===== src/rtl/cache_refill_ctrl.sv =====
// Miss-handling refill controller: takes one miss, obtains a victim way from the
// replacement policy, bursts the line in from memory and writes data and tag arrays.
module cache_refill_ctrl #(
    parameter int WAY_COUNT      = 2,
    parameter int SET_COUNT      = 64,
    parameter int ADDR_WIDTH     = 32,
    parameter int DATA_WIDTH     = 32,
    parameter int WORDS_PER_LINE = 4,
    localparam int WRD_W = $clog2(WORDS_PER_LINE),
    localparam int OFF_W = WRD_W + $clog2(DATA_WIDTH / 8),
    localparam int SET_W = $clog2(SET_COUNT),
    localparam int WAY_W = $clog2(WAY_COUNT),
    localparam int TAG_W = ADDR_WIDTH - SET_W - OFF_W
) (
    input  logic                  clk,
    input  logic                  reset,
    input  logic                  miss_valid,
    output logic                  miss_ready,
    input  logic [ADDR_WIDTH-1:0] miss_addr,
    output logic [SET_W-1:0]      rp_set,
    input  logic [WAY_W-1:0]      rp_way,
    input  logic                  rp_ready,
    output logic                  rp_taken,
    output logic                  rp_written,
    output logic                  mem_req_valid,
    input  logic                  mem_req_ready,
    output logic [ADDR_WIDTH-1:0] mem_req_addr,
    input  logic                  mem_rsp_valid,
    input  logic [DATA_WIDTH-1:0] mem_rsp_data,
    output logic                  arr_we,
    output logic [SET_W-1:0]      arr_set,
    output logic [WAY_W-1:0]      arr_way,
    output logic [WRD_W-1:0]      arr_word,
    output logic [DATA_WIDTH-1:0] arr_wdata,
    output logic                  tag_we,
    output logic [TAG_W-1:0]      tag_wdata,
    output logic                  refill_done,
    output logic                  protocol_error
);

    typedef enum logic [2:0] {
        S_IDLE   = 3'd0,
        S_SELECT = 3'd1,
        S_REQ    = 3'd2,
        S_FILL   = 3'd3,
        S_COMMIT = 3'd4
    } state_t;

    state_t             r_state;
    state_t             w_next;
    logic [TAG_W-1:0]   r_tag;
    logic [SET_W-1:0]   r_set;
    logic [WAY_W-1:0]   r_way;
    logic [WRD_W-1:0]   r_beat;
    logic               r_perr;
    logic               w_last_beat;
    logic               w_stray_beat;
    logic               w_unused_off;

    // Byte/word offset of the miss address is irrelevant: the whole line is fetched.
    assign w_unused_off = ^miss_addr[OFF_W-1:0];

    assign w_last_beat  = (r_beat == WRD_W'(WORDS_PER_LINE - 1));
    assign w_stray_beat = mem_rsp_valid &&
                          (r_state == S_IDLE || r_state == S_SELECT || r_state == S_REQ);

    assign rp_set         = r_set;
    assign arr_set        = r_set;
    assign arr_way        = r_way;
    assign arr_word       = r_beat;
    assign arr_wdata      = mem_rsp_data;
    assign tag_wdata      = r_tag;
    assign mem_req_addr   = {r_tag, r_set, {OFF_W{1'b0}}};
    assign protocol_error = r_perr;

    always_ff @(posedge clk) begin
        if (!reset) begin
            r_state <= S_IDLE;
        end else begin
            r_state <= w_next;
        end
    end

    always_comb begin
        w_next        = r_state;
        miss_ready    = 1'b0;
        rp_taken      = 1'b0;
        rp_written    = 1'b0;
        mem_req_valid = 1'b0;
        arr_we        = 1'b0;
        tag_we        = 1'b0;
        refill_done   = 1'b0;
        case (r_state)
            S_IDLE: begin
                miss_ready = 1'b1;
                if (miss_valid) w_next = S_SELECT;
            end
            S_SELECT: begin
                if (rp_ready) begin
                    rp_taken = 1'b1;
                    w_next   = S_REQ;
                end
            end
            S_REQ: begin
                mem_req_valid = 1'b1;
                if (mem_req_ready) w_next = S_FILL;
            end
            S_FILL: begin
                arr_we = mem_rsp_valid;
                if (mem_rsp_valid && w_last_beat) w_next = S_COMMIT;
            end
            S_COMMIT: begin
                tag_we      = 1'b1;
                rp_written  = 1'b1;
                refill_done = 1'b1;
                w_next      = S_IDLE;
            end
            default: w_next = S_IDLE;
        endcase
    end

    // Request context latches; beat counter wraps to zero on the last beat.
    always_ff @(posedge clk) begin
        if (!reset) begin
            r_tag  <= '0;
            r_set  <= '0;
            r_way  <= '0;
            r_beat <= '0;
            r_perr <= 1'b0;
        end else begin
            if (r_state == S_IDLE && miss_valid) begin
                r_tag <= miss_addr[ADDR_WIDTH-1 -: TAG_W];
                r_set <= miss_addr[OFF_W +: SET_W];
            end
            if (r_state == S_SELECT && rp_ready) r_way <= rp_way;
            if (r_state == S_REQ && mem_req_ready) r_beat <= '0;
            if (arr_we) r_beat <= r_beat + 1'b1;
            if (w_stray_beat) r_perr <= 1'b1;
        end
    end

endmodule

===== config.mk =====
export PLATFORM = ihp-sg13g2
export DESIGN_NAME = cache_refill_ctrl
export DESIGN_NICKNAME = d
export VERILOG_FILES = /design/src/rtl/cache_refill_ctrl.sv
export SDC_FILE = /design/constraint.sdc
export NUM_CORES = 1
export LEC_CHECK = 0
export BUFFER_PORTS_ARGS = -buffer_cell sg13g2_buf_4
export CAP_MARGIN = 20
export CORE_UTILIZATION = 30
export CTS_BUF_LIST = sg13g2_buf_4 sg13g2_buf_8
export CTS_CLUSTER_SIZE = 8
export DETAILED_ROUTE_END_ITERATION = 10
export GPL_ROUTABILITY_DRIVEN = 0
export GPL_TIMING_DRIVEN = 0
export PLACE_DENSITY = 0.68
export SETUP_SLACK_MARGIN = 0.05
export SYNTH_ARGS = -nofsm -noshare
export SYNTH_HDL_FRONTEND = slang
export SYNTH_SLANG_ARGS = --single-unit
export TNS_END_PERCENT = 5

===== constraint.sdc =====
create_clock -name clk -period 1.3 [get_ports clk]
set_clock_uncertainty 0.1 [all_clocks]
set_input_delay 0.065 -clock clk [delete_from_list [all_inputs] [get_ports clk]]
set_output_delay 0.065 -clock clk [all_outputs]
set_load 0.03 [all_outputs]

# ---- After elaboration in Yosys (flattened, before gate mapping)
# Index checks and enable logic that the tools add are counted.
dict set report totals {
  reg_bits 35
  in_bits 71
  word_cells 39
}
dict set report classes {
  addsub 1
  n_eq_ne 9
  muxes 13
  n_reduce_logical 10
}
# operator count
set ops {}
lappend ops {{$mux W3} 4}
lappend ops {{$pmux W3 S4} 1}
lappend ops {{$ne A2 B2 Y1 const B} 4}
lappend ops {{$eq A3 B2 Y1 const B} 2}
lappend ops {{$mux W1} 6}
lappend ops {{$logic_and A1 B1 Y1} 5}
lappend ops {{$mux W2} 2}
lappend ops {{$reduce_and A4 Y1} 1}
lappend ops {{$eq A3 B1 Y1 const B} 1}
lappend ops {{$eq A3 B3 Y1 const B} 1}
lappend ops {{$logic_not A3 Y1} 1}
lappend ops {{$add A2 B1 Y2 const B} 1}
lappend ops {{$eq A2 B2 Y1 const B} 1}
lappend ops {{$logic_or A1 B1 Y1} 2}
lappend ops {{$reduce_bool A2 Y1} 1}

# ---- Logic depth before layout (Yosys ltp)
# Gate-level depths: netlist of the first run.
dict set report logic_depth {
  word_depth 4
  mapped_depth 6
  depth_no_buf 3
}

# ---- Worst setup path after synthesis of the first run
# OpenSTA, ideal clock, no wires.
dict set report synth_timing {
  kind {register to output}
  from {reg r_state[2]}
  to {out rp_written}
  arrival_ps 859
  required_time_ps 1135
  path_slack_ps 276
  path_stages_with_launch 4
  n_path_buf 1
  cell_sequence {dfrbpq_1 -> inv_1 -> nor3_1 -> buf_1}
}
dict set report synth_via {
  elab_chain_cells 2
}
# item line
set synth_rtl {}
lappend synth_rtl {{start: declaration} 49} ;# state_t r_state;
lappend synth_rtl {{start signal: assignment} 80} ;# r_state <= w_next;
lappend synth_rtl {{$eq A3 B3 Y1} --}
lappend synth_rtl {{$mux W1} --}
lappend synth_rtl {{end: declaration} 24} ;# output logic rp_written,
# Every way passes these cells.

# ---- Final worst setup path of the first run
dict set report layout_timing {
  from {reg r_state[0]}
  to {reg r_tag[9] (netlist: tag_wdata[9])}
}
dict set report layout_via {
  elab_chain_cells 2
}
# item line
set layout_rtl {}
lappend layout_rtl {{$logic_not A3 Y1} 131} ;# if (r_state == S_IDLE && miss_valid) begin
lappend layout_rtl {{$logic_and A1 B1 Y1} 131}
lappend layout_rtl {{end signal: assignment} 132} ;# r_tag <= miss_addr[ADDR_WIDTH-1 -: TAG_W];
lappend layout_rtl {{end: declaration} 51} ;# logic [TAG_W-1:0] r_tag;
# Every way passes these cells.
# A chain may end at the register's enable or synchronous reset.

==> impl_metrics.py, run 1 <==
metrics = {
    "route": {
        "vias": 2275,
        "postRouteAntennaNets": 0,
        "totalWireLength_um": 11800,
        "drtIter0Drc": 165,
        "drt-vias-per-instance": 4.62,
        "wl_metal3_um": 5330,
        "wl_metal4_um": 101,
        "drc": 0,
        "wl_per_cell_um": 23.9,
        "first_pass_iters": 6,
        "wl_metal2_um": 6310,
    },
    "timing": {
        "period_share": 0.930,
        "rsz0062_at_grt": "true",
        "slew_headroom": 0.931,
        "hold_violations": 0,
        "fmaxAchievable_mhz": 827,
        "period_needed_ps": 1210,
        "final_max_slew_viol_count": 0,
        "worstMarginPinSlew_ps": 174,
        "finalSetupViolCount": 0,
        "drv_fanout": 0,
    },
    "layout": {
        "final_cell_mix": "buf_4 (150), buf_1 (94), tiehi (35)",
        "fin_nets": 560,
        "multiInputGateArea_um2": 1160,
        "synthToLayoutAreaGrowth_pct": 91.2,
        "antenna_cells": 0,
        "drive_above_1_share": 0.337,
        "mostFrequentLayoutCell": "buf_4",
        "fillers": 585,
        "regArea_um2": 1720,
        "postLayoutCoreUtil": 0.598,
    },
    "setup_path": {
        "crit_chain": "buf_8 > buf_16 > nor3_2 > and2_1 > buf_4 > buf_8 > buf_8 > buf_4 > o21ai_1",
        "crit_slowest_cell": "dfrbpq_2",
        "cp_top_family": "buffers and inverters",
        "cpMostUsedCell": "buf_8",
        "start_kind": "register",
        "max_stage_delay_ps": 190,
        "path_class": "register to register",
        "crit_buf_inv": 6,
        "endpoint_kind": "register",
        "worstPathRequired_ps": 1300,
        "arrival_ps": 1210,
        "crit_fanout": 8,
    },
    "power": {
        "p_sw_mw": 0.758,
        "ir_worst_vdd_mv": 8.44,
        "clockPowerShare": 0.178,
        "p_comb_frac": 0.303,
        "seqPwrFrac": 0.519,
        "power_density_nw_per_um2": 441,
        "swShare": 0.248,
        "intPower_mw": 2.30,
        "power_leakage_nw": 367,
        "power_mw": 3.06,
    },
    "clock_network": {
        "cts_max_path_buffers": 2,
        "cts_buffers": 9,
        "cts_tree": "done",
        "cts.sinks": 35,
        "clock_latency_ps": 220,
        "root_buffer": "buf_4",
        "clkTransAtPathRegs_ps": 40,
        "cts-htree-levels": 3,
    },
    "logic_synthesis": {
        "syn_inst": 251,
        "seq_area_frac_synth": 0.473,
        "synth.distinct_cells": 25,
        "syn_avg_cell_area_um2": 14.4,
        "syn_area_um2": 3620,
        "ys.flop_type": "dfrbpq_1",
        "yosysWarningCount": 1,
        "ys_ff_latch": 35,
    },
    "worst_hold_path": {
        "hold_class": "input port to register",
    },
    "grt": {
        "grt_max_degree": 9,
        "grt_pass1_wl_um": 17600,
        "grt-ovfl-total": 0,
        "track_usage": 0.0753,
        "grt_pass1_vias": 2433,
        "antenna_found_initial": 0,
    },
    "floorplan": {
        "fp.dieArea_um2": 21000,
        "io_pins": 180,
        "die_x_um": 145,
        "die_h_um": 145,
        "coreArea_um2": 11600,
        "start_util": 0.313,
        "n_tap_cell": 0,
        "rows": 28,
    },
    "placement": {
        "port_buffers": 138,
        "hpwl_um": 9440,
    },
    "run_status": {
        "status": "complete, no violations",
    },
    "run": {
        "cap_violations": 0,
    },
}
[routing by layer]
metal	GRT usage	up-vias	share of wire
Metal1	-	1248	-
Metal2	0.194	1003	0.54
Metal3	0.117	22	0.45
Metal4	0	2	0.0086
Metal5	0	-	0.0023
[power by group through the flow]
stage | sequential, mW | clock [mW] | combinational (mW)
global route | 1.59 | 0.620 | 0.980
finish | 1.58 | 0.544 | 0.927
detailed placement | 1.60 | 0 | 0.773
global placement | 1.60 | 0 | 0.750
floorplan | 1.65 | 0 | 0.352
CTS | 1.58 | 0.561 | 0.879
[synth_stat cells (2+ instances only)]
cell type	n	area share
buf_1	81	0.16
and3_1	2	0.0070
buf_8	4	0.026
or2_1	3	0.0075
buf_2	2	0.0050
nand4_1	30	0.090
and2_1	3	0.0075
inv_1	3	0.0045
buf_4	2	0.0080
nor2b_1	5	0.013
nor3_1	2	0.0050
nor2_1	3	0.0060
nand2_1	32	0.064
dfrbpq_1	35	0.47
o21ai_1	30	0.075
mux2_1	2	0.010
a21oi_1	4	0.010
[registers in the layout, indices dropped and copies added (netlist names)]
| signal | count |
|---|---|
| tag_wdata | 22 |
| arr_way | 1 |
| protocol_error | 1 |
| r_state | 3 |
| arr_word | 2 |
| arr_set | 6 |
[what timing repair did]
item / in CTS / in global routing
pin swaps: 3 / 1
hold endpoints to repair: 30 / 0
hold buffers: 32 / 0
endpoints found under the setup margin: 30 / 22
setup buffers: 2 / 2
gates resized for setup: 18 / 9
[worst register-to-register path: cells and delay by family, from the launching register on]
family,cells,stage delay (ps)
flops,1,190
buf+inv,6,500
simple gates,2,220
compound gates,1,80
[worst paths after layout]
kind | startpoint | end | slack [ps] | cells past startpoint
hold / removal | reset | arr_way | 40 | 3
hold reg to reg | protocol_error | protocol_error | 190 | 2
setup reg to reg | r_state[0] | tag_wdata[9] | 90 | 9
setup / recovery | r_state[0] | tag_wdata[9] | 90 | 9
[kinds of logic after synthesis]
family | share of synthesized area
buf+inv | 0.206
flops | 0.473
compound gates | 0.0887
simple gates | 0.218
mux | 0.0100
other cells | 0.00401
[layout make-up]
class,count,share of cell area
timing repair buffer,190,0.410
sequential,35,0.248
multi-input combinational,122,0.167
buffer,89,0.108
tie,39,0.0409
clock buffer,9,0.0189
clock inverter,5,0.00393
inverter,3,0.00236
[per-stage QoR]
step | area, um^2 | TNS [ps] | worst slack (ps) | hold WS [ps] | instances
finish | 6920 | 0 | 91.0 | 44.3 | 492
global route | 6920 | 0 | 8.74 | 51.6 | 492
CTS | 6790 | 0 | 29.0 | 36.6 | 490
detailed placement | 6010 | -5350 | -320 | 133 | 442
global placement | 5890 | 0 | 238 | 130 | 426
floorplan | 3890 | 0 | 276 | 65.7 | 288
No activity file was read; power rests on OpenSTA's default activity.
==> run 2, diff against run 1 <==
CORE_UTILIZATION = 42   (was 30)
PLACE_DENSITY = 0.89   (was 0.68)
==> impl_metrics.py, run 2 (synthesized netlist as in run 1, its figures left out) <==
metrics = {
    "run": {
        "cap_violations": 0,
    },
    "timing": {
        "period_share": 0.918,
        "rsz0062_at_grt": "true",
        "worstMarginPinSlew_ps": 204,
        "slew_headroom": 0.919,
        "hold_violations": 0,
        "fmaxAchievable_mhz": 838,
        "setup_tns_ps": 0,
        "finalSetupViolCount": 0,
        "final_max_slew_viol_count": 0,
        "drv_fanout": 0,
        "period_needed_ps": 1190,
    },
    "placement": {
        "port_buffers": 138,
        "hpwl_um": 9570,
        "dp_cells": 442,
    },
    "worst_hold_path": {
        "hp-start": "rp_ready",
        "whs_endpoint": "r_state[1]",
        "hold_class": "input port to register",
        "holdPathStages": 4,
    },
    "setup_path": {
        "crit_fanout": 8,
        "worstPathRequired_ps": 1300,
        "arrival_ps": 1190,
        "path_class": "register to register",
        "endpoint_kind": "register",
        "rrSetupSlack_ps": 110,
        "r2r-end": "tag_wdata[10]",
        "start_kind": "register",
        "reg2reg_depth": 8,
        "r2r_start": "r_state[0]",
    },
    "floorplan": {
        "start_util": 0.433,
        "die_x_um": 128,
        "fp.dieArea_um2": 16300,
        "coreArea_um2": 8360,
        "io_pins": 180,
        "rows": 24,
        "die_h_um": 128,
        "n_tap_cell": 0,
    },
    "power": {
        "power_leakage_nw": 168,
        "power_density_nw_per_um2": 443,
        "ir_worst_vdd_mv": 4.67,
    },
    "grt": {
        "grt_max_degree": 9,
        "grt_pass1_vias": 2479,
        "track_usage": 0.102,
        "grt_pass1_wl_um": 18100,
        "grt-ovfl-total": 0,
        "antenna_found_initial": 0,
    },
    "route": {
        "routed.top_layer": "Metal4",
        "totalWireLength_um": 12200,
        "wl_per_cell_um": 24.9,
        "vias": 2319,
        "drtIter0Drc": 146,
        "wl_metal3_um": 4830,
        "first_pass_iters": 4,
        "wl_metal2_um": 7050,
        "wl_metal4_um": 308,
        "drt-vias-per-instance": 4.74,
        "postRouteAntennaNets": 0,
        "drc": 0,
    },
    "clock_network": {
        "cts.sinks": 35,
        "cts_tree": "done",
        "cts-htree-levels": 3,
        "root_buffer": "buf_4",
        "cts_buffers": 9,
        "clock_latency_ps": 220,
        "cts_max_path_buffers": 2,
        "clkTransAtPathRegs_ps": 40,
    },
    "layout": {
        "postLayoutCoreUtil": 0.808,
        "finalNonFillerCells": 489,
        "drive_above_1_share": 0.339,
        "synthToLayoutAreaGrowth_pct": 86.5,
        "final_cell_mix": "buf_4 (152), buf_1 (92), tiehi (35)",
        "largest_reg_flops": 22,
        "mostFrequentLayoutCell": "buf_4",
        "antenna_cells": 0,
        "fin_nets": 557,
    },
    "run_status": {
        "status": "complete, no violations",
    },
}
## run 2: cell types whose count changed in the layout (fill, tap and decap cells not counted), sizes merged
cell | before | now
dlygate4sd3 | 32 | 31
buf | 256 | 254
## run 2: final cells by class
cell class | instances | area, um^2
buffer | 89 | 729
fill | 355 | 1610
clock buffer | 9 | 131
timing repair buffer | 187 | 2700
clock inverter | 5 | 27.2
inverter | 3 | 16.3
tie | 39 | 283
sequential | 35 | 1720
multi-input combinational | 122 | 1150
## run 2: worst max-delay path by stage
stage / depth (start not counted) / end / startpoint
finish: 8 / tag_wdata[10] / r_state[0]
global route: 8 / tag_wdata[5] / r_state[0]
CTS: 7 / tag_wdata[11] / r_state[1]
detailed placement: 7 / arr_set[5] / r_state[1]
global placement: 5 / tag_wdata[5] / r_state[1]
floorplan: 3 / rp_written / r_state[2]
## run 2: repair_timing
item                                    4_1_cts  5_1_grt
hold buffers                                 31        0
pin swaps                                     0        7
setup buffers                                 0        2
hold endpoints to repair                     30        0
endpoints found under the setup margin       19       22
gates resized for setup                       8        9
## run 2: through the flow
stage                     instance area (um^2)  hold WS (ps)  power, mW  setup WS [ps]
after global routing                      6760          5.95       3.11           45.4
after detailed placement                  6010           133       2.38           -148
after global placement                    5890           130       2.34            249
after CTS                                 6700          9.42       2.98           46.3
final                                     6760          14.6       2.99            107
after floorplan                           3890          65.7       2.00            276
## run 2: critical path: stages (launching register included)
cell and delay (ps):
dfrbpq_1 190, buf_8 80, nor3_2 120, buf_4 130, buf_8 80, buf_8 70, buf_4 100, nand4_1 130
o21ai_1 60
## run 2: layer usage
metal | vias up | global-route usage
Metal4 | 0 | 0.000879
Metal2 | 1011 | 0.283
Metal5 | - | 0
Metal3 | 64 | 0.143
Metal1 | 1244 | -
## run 2: where the power goes
group / switching [mW] / internal (mW) / total (mW)
clock network: 0.266 / 0.265 / 0.531
registers: 0.0396 / 1.55 / 1.59
logic: 0.438 / 0.433 / 0.871
total: 0.743 / 2.25 / 2.99
